This run uses the ASAP7 PDK with modified .lib files. The gates' delay, capacitance and power values were changed, so the results differ from those of the original ASAP7. The other PDK files (.lef, .gds, wire RC) are unchanged.

==> config.mk <==
export PLATFORM = asap7
export DESIGN_NAME = io_port_ctrl
export DESIGN_NICKNAME = d
export VERILOG_FILES = /design/src/rtl/io_port_ctrl.sv
export SDC_FILE = /design/constraint.sdc
export NUM_CORES = 1
export LEC_CHECK = 0
export BC_NLDM_LIB_FILES = /design/modified/asap7sc7p5t_AO_RVT_FF_nldm_211120.lib /design/modified/asap7sc7p5t_INVBUF_RVT_FF_nldm_220122.lib /design/modified/asap7sc7p5t_OA_RVT_FF_nldm_211120.lib /design/modified/asap7sc7p5t_SIMPLE_RVT_FF_nldm_211120.lib /design/modified/asap7sc7p5t_SEQ_RVT_FF_nldm_220123.lib
export BUFFER_PORTS_ARGS = -buffer_cell BUFx2_ASAP7_75t_R
export CAP_MARGIN = 20
export CORE_ASPECT_RATIO = 0.7
export CORE_MARGIN = 2
export CORE_UTILIZATION = 44
export CORNER = BC
export DETAILED_ROUTE_END_ITERATION = 8
export GPL_ROUTABILITY_DRIVEN = 0
export PLACE_DENSITY = 0.67
export SYNTH_ARGS = -nofsm -noshare
export SYNTH_HDL_FRONTEND = slang
export SYNTH_SLANG_ARGS = --single-unit
export TNS_END_PERCENT = 50
==> constraint.sdc <==
# times in ps, capacitances in fF
create_clock -name CLK -period 220 [get_ports CLK]
set_input_delay 22 -clock CLK [delete_from_list [all_inputs] [get_ports CLK]]
set_output_delay 22 -clock CLK [all_outputs]
set_load 5 [all_outputs]
==> src/rtl/io_port_ctrl.sv <==
// io_port_ctrl: MCU I/O port block with write-decoded output registers,
// synchronized switch/button inputs, per-button debounce, and a masked
// rising-edge button interrupt with write-1-to-clear acknowledge.
module io_port_ctrl #(
  parameter int unsigned DB_COUNT    = 4,
  parameter logic [7:0]  LEDS_ID     = 8'h40,
  parameter logic [7:0]  SSEG_ID     = 8'h81,
  parameter logic [7:0]  SW_ID       = 8'h20,
  parameter logic [7:0]  BTN_ID      = 8'h24,
  parameter logic [7:0]  INT_ACK_ID  = 8'hF0,
  parameter logic [7:0]  INT_MASK_ID = 8'hF1
) (
  input  logic       CLK,
  input  logic       RESET_N,
  input  logic [7:0] PORT_ID,
  input  logic [7:0] OUT_PORT,
  input  logic       IO_STRB,
  input  logic [7:0] SWITCHES,
  input  logic [3:0] BUTTONS,
  output logic [7:0] IN_PORT,
  output logic [7:0] LEDS,
  output logic [7:0] SSEG_VAL,
  output logic       INTERRUPT
);

  localparam int unsigned   CW      = (DB_COUNT > 2) ? $clog2(DB_COUNT) : 1;
  localparam logic [CW-1:0] CNT_MAX = CW'(DB_COUNT - 1);

  logic [7:0]    sw_s1_q, sw_s2_q;
  logic [3:0]    btn_s1_q, btn_s2_q;

  logic [7:0]    leds_q, leds_d;
  logic [7:0]    sseg_q, sseg_d;
  logic [3:0]    mask_q, mask_d;
  logic [3:0]    pend_q, pend_d;
  logic [3:0]    db_q, db_d;
  logic [3:0]    db_rise;
  logic [CW-1:0] cnt_q [4];
  logic [CW-1:0] cnt_d [4];

  logic          wr_leds, wr_sseg, wr_ack, wr_mask;

  // Two-flop synchronizers for the asynchronous board inputs.
  always_ff @(posedge CLK or negedge RESET_N) begin
    if (!RESET_N) begin
      sw_s1_q  <= '0;
      sw_s2_q  <= '0;
      btn_s1_q <= '0;
      btn_s2_q <= '0;
    end else begin
      sw_s1_q  <= SWITCHES;
      sw_s2_q  <= sw_s1_q;
      btn_s1_q <= BUTTONS;
      btn_s2_q <= btn_s1_q;
    end
  end

  // Write-strobe address decode.
  always_comb begin
    wr_leds = IO_STRB && (PORT_ID == LEDS_ID);
    wr_sseg = IO_STRB && (PORT_ID == SSEG_ID);
    wr_ack  = IO_STRB && (PORT_ID == INT_ACK_ID);
    wr_mask = IO_STRB && (PORT_ID == INT_MASK_ID);
  end

  // Per-button debounce: count consecutive disagreeing cycles, toggle on the
  // DB_COUNT-th one; the toggle is taken when the count already sits at
  // DB_COUNT-1 so that edge itself is the last disagreeing sample.
  always_comb begin
    db_d = db_q;
    for (int unsigned i = 0; i < 4; i++) begin
      cnt_d[i] = '0;
      if (btn_s2_q[i] != db_q[i]) begin
        if (cnt_q[i] == CNT_MAX) begin
          db_d[i]  = ~db_q[i];
          cnt_d[i] = '0;
        end else begin
          cnt_d[i] = cnt_q[i] + 1'b1;
        end
      end
    end
    db_rise = db_d & ~db_q;
  end

  // Next state of the MCU-visible registers; a new rising edge overrides a
  // same-cycle acknowledge of that bit.
  always_comb begin
    leds_d = leds_q;
    sseg_d = sseg_q;
    mask_d = mask_q;
    pend_d = pend_q;
    if (wr_leds) leds_d = OUT_PORT;
    if (wr_sseg) sseg_d = OUT_PORT;
    if (wr_mask) mask_d = OUT_PORT[3:0];
    if (wr_ack)  pend_d = pend_q & ~OUT_PORT[3:0];
    pend_d = pend_d | db_rise;
  end

  // Register state: debounce counters, debounced bits, and port registers.
  always_ff @(posedge CLK or negedge RESET_N) begin
    if (!RESET_N) begin
      leds_q <= '0;
      sseg_q <= '0;
      mask_q <= '1;
      pend_q <= '0;
      db_q   <= '0;
      for (int unsigned i = 0; i < 4; i++) begin
        cnt_q[i] <= '0;
      end
    end else begin
      leds_q <= leds_d;
      sseg_q <= sseg_d;
      mask_q <= mask_d;
      pend_q <= pend_d;
      db_q   <= db_d;
      for (int unsigned i = 0; i < 4; i++) begin
        cnt_q[i] <= cnt_d[i];
      end
    end
  end

  // Side-effect-free read mux.
  always_comb begin
    IN_PORT = '0;
    if (PORT_ID == SW_ID) begin
      IN_PORT = sw_s2_q;
    end else if (PORT_ID == BTN_ID) begin
      IN_PORT = {pend_q, db_q};
    end else if (PORT_ID == INT_MASK_ID) begin
      IN_PORT = {4'h0, mask_q};
    end
  end

  assign LEDS      = leds_q;
  assign SSEG_VAL  = sseg_q;
  assign INTERRUPT = |(pend_q & mask_q);

endmodule

==> asap7_excerpts/config.mk <==
# Excerpt of asap7/config.mk
# The design's config.mk overrides what is set with ?=.
export DONT_USE_CELLS          = *x1p*_ASAP7* *xp*_ASAP7*
export DONT_USE_CELLS          += SDF* ICG*
export IO_PLACER_H             ?= M4
export IO_PLACER_V             ?= M5
export PLACE_DENSITY ?= 0.60
export MIN_ROUTING_LAYER       ?= M2
export MIN_CLK_ROUTING_LAYER   ?= M4
export MAX_ROUTING_LAYER       ?= M7
==> asap7_excerpts/tech.lef <==
# Excerpt of asap7/lef/asap7_tech_1x_201209.lef
LAYER M2
  TYPE ROUTING ;
  DIRECTION HORIZONTAL ;
  WIDTH 0.018 ;
  PITCH 0.045 0.036 ;
END M2
LAYER M3
  TYPE ROUTING ;
  DIRECTION VERTICAL ;
  PITCH 0.036 ;
  WIDTH 0.018 ;
END M3
LAYER M4
  TYPE ROUTING ;
  DIRECTION HORIZONTAL ;
  PITCH 0.048 ;
  WIDTH 0.024 ;
END M4
LAYER M5
  TYPE ROUTING ;
  DIRECTION VERTICAL ;
  PITCH 0.048 ;
  WIDTH 0.024 ;
END M5
LAYER M6
  TYPE ROUTING ;
  DIRECTION HORIZONTAL ;
  PITCH 0.064 ;
  WIDTH 0.032 ;
END M6
LAYER M7
  TYPE ROUTING ;
  DIRECTION VERTICAL ;
  PITCH 0.064 ;
  WIDTH 0.032 ;
  TYPE ROUTING ;
  DIRECTION VERTICAL ;
END M7
# Excerpt of asap7/lef/asap7sc7p5t_28_R_1x_220121a.lef
SITE asap7sc7p5t
  CLASS CORE ;
  SIZE 0.054 BY 0.270 ;
END asap7sc7p5t
==> asap7_excerpts/setRC.tcl <==
# Excerpt of asap7/setRC.tcl
# Resistance in kohm and capacitance in fF, per um of wire. Final timing uses extracted values instead.
set_layer_rc -layer M2 -resistance 4.62311E-02 -capacitance 1.84542E-01
set_layer_rc -layer M3 -resistance 3.63251E-02 -capacitance 1.53955E-01
set_layer_rc -layer M4 -resistance 2.03083E-02 -capacitance 1.89434E-01
set_layer_rc -layer M5 -resistance 1.93005E-02 -capacitance 1.71593E-01
set_layer_rc -layer M6 -resistance 1.18619E-02 -capacitance 1.76146E-01
set_layer_rc -layer M7 -resistance 1.25311E-02 -capacitance 1.47030E-01
set_wire_rc -signal -resistance 3.23151E-02 -capacitance 1.73323E-01
set_wire_rc -clock -resistance 5.13971E-02 -capacitance 1.44549E-01
==> asap7_excerpts/modified/cells.lib <==
/* Modified .lib (not the original ASAP7 values) */
/* Excerpt of the modified library that the flow read. Cells: for some kinds of gate, the type with
   the most instances after synthesis. It also covers part of the worst setup path after synthesis.
   Some of that path's arcs have their delay table, with only the index points near the path's slews
   and loads. Where several tables fit an arc's edges, the slowest sets its delay; tables that set
   no delay on this path are left out. The other tables are samples, cut to their first index
   points. Units and nominal conditions, the same in each file, are given once. Other cells,
   attributes and tables are omitted. */
/* /design/modified/asap7sc7p5t_AO_RVT_FF_nldm_211120.lib (modified) */
library (asap7sc7p5t_AO_RVT_FF_nldm_211120) {
  delay_model : table_lookup;
  capacitive_load_unit (1,ff);
  leakage_power_unit : "1pW";
  time_unit : "1ps";
  voltage_unit : "1V";
  nom_voltage : 0.77;
  lu_table_template (delay_template_7x7_x1) {
    variable_1 : input_net_transition;
    variable_2 : total_output_net_capacitance;
  }
  cell (AO21x1_ASAP7_75t_R) {
    area : 0.08748;
    leakage_power () {
      value : 45.1083;
    }
    pin (Y) {
      direction : output;
      function : "(A1 * A2) + (B)";
      max_capacitance : 46.08;
    }
    pin (A1) {
      direction : input;
      capacitance : 0.613808;
    }
    pin (A2) {
      direction : input;
      capacitance : 0.627831;
    }
    pin (B) {
      direction : input;
      capacitance : 0.628118;
    }
  }
  cell (AO221x1_ASAP7_75t_R) {
    area : 0.1458;
    pin (Y) {
      direction : output;
      function : "(A1 * A2) + (B1 * B2) + (C)";
      max_capacitance : 46.08;
      timing () {
        related_pin : "C";
        timing_sense : positive_unate;
        timing_type : combinational;
        when : "(A1 * !A2 * !B1 * !B2)";
        cell_rise (delay_template_7x7_x1) {
          index_1 ("5, 10");
          index_2 ("2.88, 5.76");
          values ( \
            "10.662, 14.8071", \
            "11.5402, 15.6965" \
          );
        }
      }
    }
    pin (A1) {
      direction : input;
      capacitance : 0.519154;
    }
    pin (A2) {
      direction : input;
      capacitance : 0.48531;
    }
    pin (B1) {
      direction : input;
      capacitance : 0.564731;
    }
    pin (B2) {
      direction : input;
      capacitance : 0.53221;
    }
    pin (C) {
      direction : input;
      capacitance : 0.529068;
    }
  }
}
/* /design/modified/asap7sc7p5t_INVBUF_RVT_FF_nldm_220122.lib (modified) */
library (asap7sc7p5t_INVBUF_RVT_FF_nldm_211120) {
  lu_table_template (delay_template_7x7_x1) {
    variable_1 : input_net_transition;
    variable_2 : total_output_net_capacitance;
  }
  power_lut_template (power_template_7x7_x1) {
    variable_1 : input_transition_time;
    variable_2 : total_output_net_capacitance;
  }
  cell (BUFx2_ASAP7_75t_R) {
    area : 0.0729;
    leakage_power () {
      value : 43.4893;
    }
    pin (Y) {
      direction : output;
      function : "A";
      max_capacitance : 92.16;
      timing () {
        related_pin : "A";
        timing_sense : positive_unate;
        timing_type : combinational;
        cell_rise (delay_template_7x7_x1) {
          index_1 ("5, 10");
          index_2 ("1.44, 2.88");
          values ( \
            "9.36809, 11.0564", \
            "10.4938, 12.1778" \
          );
        }
      }
    }
    pin (A) {
      direction : input;
      capacitance : 0.813629;
    }
  }
  cell (INVx1_ASAP7_75t_R) {
    area : 0.04374;
    leakage_power () {
      value : 21.8529;
    }
    pin (Y) {
      direction : output;
      function : "!A";
      max_capacitance : 46.08;
      timing () {
        related_pin : "A";
        timing_sense : negative_unate;
        timing_type : combinational;
        cell_rise (delay_template_7x7_x1) {
          index_1 ("5, 10, 20");
          index_2 ("0.72, 1.44");
          values ( \
            "3.96401, 5.47127", \
            "5.09206, 6.75476", \
            "6.68848, 8.89704" \
          );
        }
      }
      internal_power () {
        related_pin : "A";
        rise_power (power_template_7x7_x1) {
          index_1 ("5, 10, 20");
          index_2 ("0.72, 1.44, 2.88");
          values ( \
            "0.213876, 0.220273, 0.225521", \
            "0.205926, 0.209776, 0.213672", \
            "0.208703, 0.210207, 0.211462" \
          );
        }
      }
    }
    pin (A) {
      direction : input;
      capacitance : 0.96404;
    }
  }
}
/* /design/modified/asap7sc7p5t_OA_RVT_FF_nldm_211120.lib (modified) */
library (asap7sc7p5t_OA_RVT_FF_nldm_211120) {
  lu_table_template (delay_template_7x7_x1) {
    variable_1 : input_net_transition;
    variable_2 : total_output_net_capacitance;
  }
  cell (OA21x2_ASAP7_75t_R) {
    area : 0.10206;
    leakage_power () {
      value : 84.059;
    }
    pin (Y) {
      direction : output;
      function : "(A1 * B) + (A2 * B)";
      max_capacitance : 92.16;
      timing () {
        related_pin : "A1";
        timing_sense : positive_unate;
        timing_type : combinational;
        cell_rise (delay_template_7x7_x1) {
          index_1 ("5, 10, 20");
          index_2 ("1.44, 2.88");
          values ( \
            "8.83686, 10.2666", \
            "9.66258, 11.0927", \
            "11.2457, 12.6611" \
          );
        }
      }
    }
    pin (A1) {
      direction : input;
      capacitance : 0.711111;
    }
    pin (A2) {
      direction : input;
      capacitance : 0.745763;
    }
    pin (B) {
      direction : input;
      capacitance : 0.731769;
    }
  }
}
/* /design/modified/asap7sc7p5t_SIMPLE_RVT_FF_nldm_211120.lib (modified) */
library (asap7sc7p5t_SIMPLE_RVT_FF_nldm_250407) {
  lu_table_template (delay_template_7x7) {
    variable_1 : input_net_transition;
    variable_2 : total_output_net_capacitance;
  }
  power_lut_template (power_template_7x7) {
    variable_1 : input_transition_time;
    variable_2 : total_output_net_capacitance;
  }
  cell (AND2x2_ASAP7_75t_R) {
    area : 0.08748;
    cell_leakage_power : 36.5558;
    leakage_power () {
      value : 36.5558;
    }
    pin (Y) {
      direction : output;
      function : "(A * B)";
      max_capacitance : 92.16;
      timing () {
        related_pin : "B";
        timing_sense : positive_unate;
        timing_type : combinational;
        cell_rise (delay_template_7x7) {
          index_1 ("5, 10, 20");
          index_2 ("1.44, 2.88");
          values ( \
            "13.3884, 15.6989", \
            "14.7268, 17.0273", \
            "17.1801, 19.4793" \
          );
        }
      }
    }
    pin (A) {
      direction : input;
      capacitance : 0.72953;
    }
    pin (B) {
      direction : input;
      capacitance : 0.744344;
    }
  }
  cell (AND4x1_ASAP7_75t_R) {
    area : 0.10206;
    pin (Y) {
      direction : output;
      function : "(A * B * C * D)";
      max_capacitance : 46.08;
      timing () {
        related_pin : "D";
        timing_sense : positive_unate;
        timing_type : combinational;
        cell_rise (delay_template_7x7) {
          index_1 ("5, 10");
          index_2 ("0.72, 1.44, 2.88");
          values ( \
            "19.8174, 22.4736, 26.9283", \
            "20.3666, 23.0202, 27.4694" \
          );
        }
      }
    }
    pin (A) {
      direction : input;
      capacitance : 0.848291;
    }
    pin (B) {
      direction : input;
      capacitance : 0.791878;
    }
    pin (C) {
      direction : input;
      capacitance : 0.789623;
    }
    pin (D) {
      direction : input;
      capacitance : 0.812772;
    }
  }
  cell (AND4x2_ASAP7_75t_R) {
    area : 0.11664;
    pin (Y) {
      direction : output;
      function : "(A * B * C * D)";
      max_capacitance : 92.16;
      timing () {
        related_pin : "D";
        timing_sense : positive_unate;
        timing_type : combinational;
        cell_rise (delay_template_7x7) {
          index_1 ("20, 40");
          index_2 ("2.88, 5.76");
          values ( \
            "28.7334, 33.631", \
            "30.2819, 35.2262" \
          );
        }
      }
    }
    pin (A) {
      direction : input;
      capacitance : 0.847334;
    }
    pin (B) {
      direction : input;
      capacitance : 0.791598;
    }
    pin (C) {
      direction : input;
      capacitance : 0.788663;
    }
    pin (D) {
      direction : input;
      capacitance : 0.811536;
    }
  }
  cell (NAND2x1_ASAP7_75t_R) {
    area : 0.08748;
    cell_leakage_power : 44.5439;
    leakage_power () {
      value : 44.5439;
    }
    pin (Y) {
      direction : output;
      function : "(!A) + (!B)";
      max_capacitance : 46.08;
      timing () {
        related_pin : "A";
        timing_sense : negative_unate;
        timing_type : combinational;
        cell_rise (delay_template_7x7) {
          index_1 ("5, 10, 20");
          index_2 ("0.72, 1.44");
          values ( \
            "5.27336, 6.6349", \
            "6.38791, 7.75758", \
            "8.36012, 9.98981" \
          );
        }
      }
      internal_power () {
        related_pin : "B";
        rise_power (power_template_7x7) {
          index_1 ("5, 10, 20");
          index_2 ("0.72, 1.44");
          values ( \
            "0.253812, 0.277499", \
            "0.231492, 0.252042", \
            "0.223601, 0.235895" \
          );
        }
      }
    }
    pin (A) {
      direction : input;
      capacitance : 1.3703;
    }
    pin (B) {
      direction : input;
      capacitance : 1.3723;
    }
  }
  cell (NOR2x1_ASAP7_75t_R) {
    area : 0.08748;
    cell_leakage_power : 19.7253;
    leakage_power () {
      value : 19.7253;
    }
    pin (Y) {
      direction : output;
      function : "(!A * !B)";
      max_capacitance : 46.08;
      timing () {
        related_pin : "A";
        timing_sense : negative_unate;
        timing_type : combinational;
        cell_rise (delay_template_7x7) {
          index_1 ("5, 10, 20");
          index_2 ("0.72, 1.44");
          values ( \
            "4.1873, 5.35312", \
            "4.93943, 6.14246", \
            "5.90842, 7.34275" \
          );
        }
      }
    }
    pin (A) {
      direction : input;
      capacitance : 1.44896;
    }
    pin (B) {
      direction : input;
      capacitance : 1.46857;
    }
  }
  cell (OR4x1_ASAP7_75t_R) {
    area : 0.10206;
    cell_leakage_power : 27.9989;
    leakage_power () {
      value : 27.9989;
    }
    pin (Y) {
      direction : output;
      function : "(A) + (B) + (C) + (D)";
      max_capacitance : 46.08;
      timing () {
        related_pin : "A";
        timing_sense : positive_unate;
        timing_type : combinational;
        cell_rise (delay_template_7x7) {
          index_1 ("5, 10, 20");
          index_2 ("0.72, 1.44");
          values ( \
            "7.24975, 8.74663", \
            "8.28562, 9.7843", \
            "9.71352, 11.2421" \
          );
        }
      }
    }
    pin (A) {
      direction : input;
      capacitance : 0.735762;
    }
    pin (B) {
      direction : input;
      capacitance : 0.687282;
    }
    pin (C) {
      direction : input;
      capacitance : 0.685814;
    }
    pin (D) {
      direction : input;
      capacitance : 0.706096;
    }
  }
  cell (TIEHIx1_ASAP7_75t_R) {
    area : 0.04374;
    cell_leakage_power : 0.588095;
    leakage_power () {
      value : 0.588095;
    }
    pin (H) {
      direction : output;
      function : "1";
    }
  }
  cell (XOR2x2_ASAP7_75t_R) {
    area : 0.16038;
    cell_leakage_power : 59.9336;
    leakage_power () {
      value : 59.9336;
    }
    pin (Y) {
      direction : output;
      function : "(A * !B) + (!A * B)";
      max_capacitance : 92.16;
      timing () {
        related_pin : "A";
        timing_sense : non_unate;
        timing_type : combinational;
        cell_rise (delay_template_7x7) {
          index_1 ("5, 10");
          index_2 ("1.44, 2.88");
          values ( \
            "13.6131, 15.1367", \
            "14.4778, 16.0038" \
          );
        }
      }
    }
    pin (A) {
      direction : input;
      capacitance : 1.20495;
    }
    pin (B) {
      direction : input;
      capacitance : 1.30891;
    }
  }
}
/* /design/modified/asap7sc7p5t_SEQ_RVT_FF_nldm_220123.lib (modified) */
library (asap7sc7p5t_SEQ_RVT_FF_nldm_220123) {
  lu_table_template (delay_template_7x7) {
    variable_1 : input_net_transition;
    variable_2 : total_output_net_capacitance;
  }
  power_lut_template (passive_power_template_7x1) {
    variable_1 : input_transition_time;
  }
  cell (DFFASRHQNx1_ASAP7_75t_R) {
    area : 0.37908;
    leakage_power () {
      value : 91.5221;
    }
    pin (QN) {
      direction : output;
      function : "IQN";
      max_capacitance : 46.08;
      timing () {
        related_pin : "CLK";
        timing_sense : non_unate;
        timing_type : rising_edge;
        cell_rise (delay_template_7x7) {
          index_1 ("5, 10, 20");
          index_2 ("0.72, 1.44, 2.88");
          values ( \
            "25.1219, 27.5235, 31.4877", \
            "26.1521, 28.5607, 32.5267", \
            "27.9934, 30.4023, 34.3679" \
          );
        }
      }
    }
    pin (CLK) {
      direction : input;
      capacitance : 0.493089;
      internal_power () {
        when : "(!D * !RESETN * !SETN * !QN)";
        rise_power (passive_power_template_7x1) {
          index_1 ("5, 10");
          values ( \
            "0.297705, 0.293397" \
          );
        }
      }
    }
    pin (D) {
      direction : input;
      capacitance : 0.61096;
    }
    pin (RESETN) {
      direction : input;
      capacitance : 0.786851;
    }
    pin (SETN) {
      direction : input;
      capacitance : 1.14117;
    }
    ff (IQN,IQNN) {
      clear : "!SETN";
      clocked_on : "CLK";
      next_state : "!D";
      preset : "!RESETN";
    }
  }
}
Results with the modified .lib:
### The excerpt's cells in the synthesized netlist

Instances and area:

| cell type | number | total area (um^2) |
|---|---|---|
| DFFASRHQNx1 | 60 | 22.745 |
| INVx1 | 53 | 2.318 |
| NAND2x1 | 17 | 1.487 |
| OA21x2 | 14 | 1.429 |
| AO21x1 | 14 | 1.225 |
| AND2x2 | 12 | 1.050 |
| NOR2x1 | 11 | 0.962 |
| XOR2x2 | 8 | 1.283 |
| AO221x1 | 5 | 0.729 |
| OR4x1 | 3 | 0.306 |
| BUFx2 | 3 | 0.219 |
| AND4x2 | 2 | 0.233 |
| AND4x1 | 2 | 0.204 |
| TIEHIx1 | 1 | 0.044 |
| types not in the excerpt (10) | 23 | 2.916 |
| total | 228 | 37.150 |

### Cell delays on the worst setup path before layout

OpenSTA, ideal clock, no wires.

| start of the path | value |
|---|---|
| path type | input -> output |
| input arrival | 22.0 ps |

Arc by arc:

| cell type | arc | edge in and out | input transition (ps) | fanout | load (fF) | arc delay (ps) |
|---|---|---|---|---|---|---|
| AND4x1 | D to Y | rise to rise | 0.0 | 3 | 2.86 | 26.3 |
| AND4x2 | D to Y | rise to rise | 21.0 | 4 | 2.97 | 29.0 |
| AND2x2 | B to Y | rise to rise | 15.5 | 1 | 0.52 | 14.6 |
| AO221x1 | C to Y | rise to rise | 5.5 | 1 | 5.00 | 13.8 |

| end of the path | value |
|---|---|
| arrival time | 105.7 ps |
| required time | 198.0 ps |
| slack | 92.3 ps |

Results with the modified .lib:
==> impl_metrics.toml <==
[run_status]
status = "finished with violations"
violations = "negative hold slack"

[drt]
via_count = 2571
via_per_inst = 5.90
post_drt_wl_per_cell_um = 1.69
routed_wl_um = 735
drt_iter0_drc = 65
drc = 0
drt_first_pass_iters = 3
antenna_left = 0

[global_routing]
gr-total-overflow = 0
track_usage_pct = 5.21
grt_max_degree = 39
grt_first_pass_wirelength_um = 1160
grt_pass1_vias = 2283

[worst_setup_path]
endpoint_kind = "primary output"
arrival_ps = 129
critPathRequiredTime_ps = 198
critPathKind = "in2out"
cp-start-kind = "input port"
crit_fanout = 4

[cts]
cts_tree = "built"
htreeDepth = 3
cts_buffers = 9
clk_latency_ps = 34
post-cts-setup-buffers = 0
root_buffer = "BUFx4"
clock-sinks = 60
clock_path_buffers = 2
clkSlewWorstSetupHoldPaths_ps = 11

[logic_synthesis]
synth_top_area_cell = "DFFASRHQNx1"
netlist.area_leader.share_pct = 61.2
async_reset_ff_share_pct = 100
syn_area_per_cell_um2 = 0.163
synthCells = 228
synth_seq_cells = 60
synth_cell_types = 24
synth_flop_cell = "DFFASRHQNx1"
synth.area.top_cells = "DFFASRHQNx1 61%, INVx1 6.2%, NAND2x1 4.0%"
ys.warnings.count = 1
syn_area_um2 = 37.2
synth-seq-area-share_pct = 61.2

[power]
power_density_nw_per_um2 = 21000
p_leak_nw = 11.7
vdd_ir_drop_max_v = 0.00785

[timing]
rsz0062_at_grt = "no"
post-route-period-util_pct = 68.7
max_slew_margin_pct = 64.4
tns_ps = 0
hold_viol = 2
worstMarginPinSlew_ps = 114
setup_slack_ps = 68.8
finalSetupViolCount = 0
slew_viol_final = 0
timing.fmax_ghz = 6.61
clock_skew_ps = 2.29
period_needed_ps = 151
hold-worst-slack_ps = -1.53

[flow_run]
maxCapViolCount = 0

[die]
io_pins = 56
dieWidth_um = 15.0
initial_core_util_pct = 46.7
die_area_um2 = 175
row_count = 27
coreArea_um2 = 79.5
die_h_um = 11.7

[min_path]
hold_path.class = "in2async"

[placement]
place_hpwl_um = 563
dpl_worst_slack_ps = 67.1
place_area_um2 = 44.8
io_buffers = 55

[final_layout]
drive_above_1_share_pct = 37.2
syn2layout_area_growth_pct = 30.3
final_core_util_pct = 60.9
final_cell_mix = "86 x BUFx2, 60 x DFFASRHQNx1, 60 x TIEHIx1"
antenna_cells = 0
fillCellCount = 432
fin_nets = 410
layout_commonest_cell = "BUFx2"
fin_area_um2 = 48.4
metal layers:
layer	vias up	track usage, %	wire length [µm]
M7	-	0	0
M1	960	-	-
M4	45	2.58	73
M5	0	2.49	49
M3	159	9.88	343
M6	0	0	0
M2	1407	10.7	269
worst max-delay path, cell delays in order:
cell and delay (ps):
BUFx2 10, AND4x1 28, AND4x2 30, AND2x2 16, AO221x1 8, BUFx2 13
Yosys cell counts, types with 2 or more instances:
cell type    instances
OA21x2              14
OR2x2                3
NOR2x1              11
AND3x1               6
AND2x2              12
AO221x1              5
INVx1               53
AO21x1              14
XOR2x2               8
AND4x1               2
OR4x2                2
OAI22x1              5
NAND2x1             17
BUFx2                3
AND4x2               2
AO32x1               2
OR4x1                3
DFFASRHQNx1         60
path summary, 6_finish.rpt:
path / from / end / slack [ps] / depth (start not counted)
max: PORT_ID[7] / IN_PORT[2] / 69 / 6
min reg2reg: btn_s1_q[1]$_DFF_PN0_ / btn_s2_q[1]$_DFF_PN0_ / 20 / 1
max in group asynchronous: RESET_N / btn_s1_q[1]$_DFF_PN0_ / 167 / 2
min in group CLK: OUT_PORT[3] / pend_q[3]$_DFF_PN0_ / 2 / 3
min: RESET_N / SSEG_VAL[0]$_DFFE_PN0P_ / -2 / 1
max reg2reg: db_q[1]$_DFF_PN0_ / pend_q[1]$_DFF_PN0_ / 142 / 3
metrics by stage:
stage,instances,power (mW),hold slack [ps]
after floorplan,287,0.633,4.46
after global placement,392,0.686,21.7
after detailed placement,392,0.689,21.8
after CTS,436,1.02,0.740
after global routing,436,1.05,0.388
final,436,1.02,-1.53
cells by family (layout without fill, tap and decap cells):
| kind of cell | after synthesis | in the layout | synth area share, % |
|---|---|---|---|
| simple gates | 61 | 61 | 15.6 |
| flops | 60 | 60 | 61.2 |
| buf+inv | 58 | 153 | 7.93 |
| compound gates | 40 | 40 | 11.7 |
| xor+xnor | 8 | 8 | 3.45 |
| other cells | 1 | 60 | 0.118 |
area by class of cell:
| type | count | area, µm² | area share, % |
|---|---|---|---|
| Tie cell | 60 | 2.62 | 5.42 |
| Timing Repair Buffer | 86 | 6.28 | 13.0 |
| Inverter | 53 | 2.32 | 4.79 |
| Sequential cell | 60 | 22.7 | 47.0 |
| Tap cell | 54 | 1.57 | 3.25 |
| Clock buffer | 14 | 1.46 | 3.01 |
| Multi-Input combinational cell | 109 | 11.4 | 23.6 |
registers in the layout, indices dropped and copies added (netlist names):
register and count:
LEDS 8, SSEG_VAL 8, cnt_q 8, sw_s1_q 8
sw_s2_q 8, btn_s1_q 4, btn_s2_q 4, db_q 4
mask_q 4, pend_q 4
repair_timing:
| action | 4_1_cts | 5_1_grt |
|---|---|---|
| hold buffers | 30 | 0 |
| gates resized for setup | 0 | 0 |
| hold endpoints to repair | 21 | 0 |
| setup endpoints to repair | 0 | 0 |
power breakdown:
| part | leakage (nW) | total (mW) | internal [mW] | switching, mW |
|---|---|---|---|---|
| registers | 3.36 | 0.442 | 0.374 | 0.0678 |
| clock network | 0.544 | 0.322 | 0.176 | 0.145 |
| logic | 7.76 | 0.255 | 0.143 | 0.112 |
| total | 11.7 | 1.02 | 0.693 | 0.325 |
No activity file was read; power rests on OpenSTA's default activity.
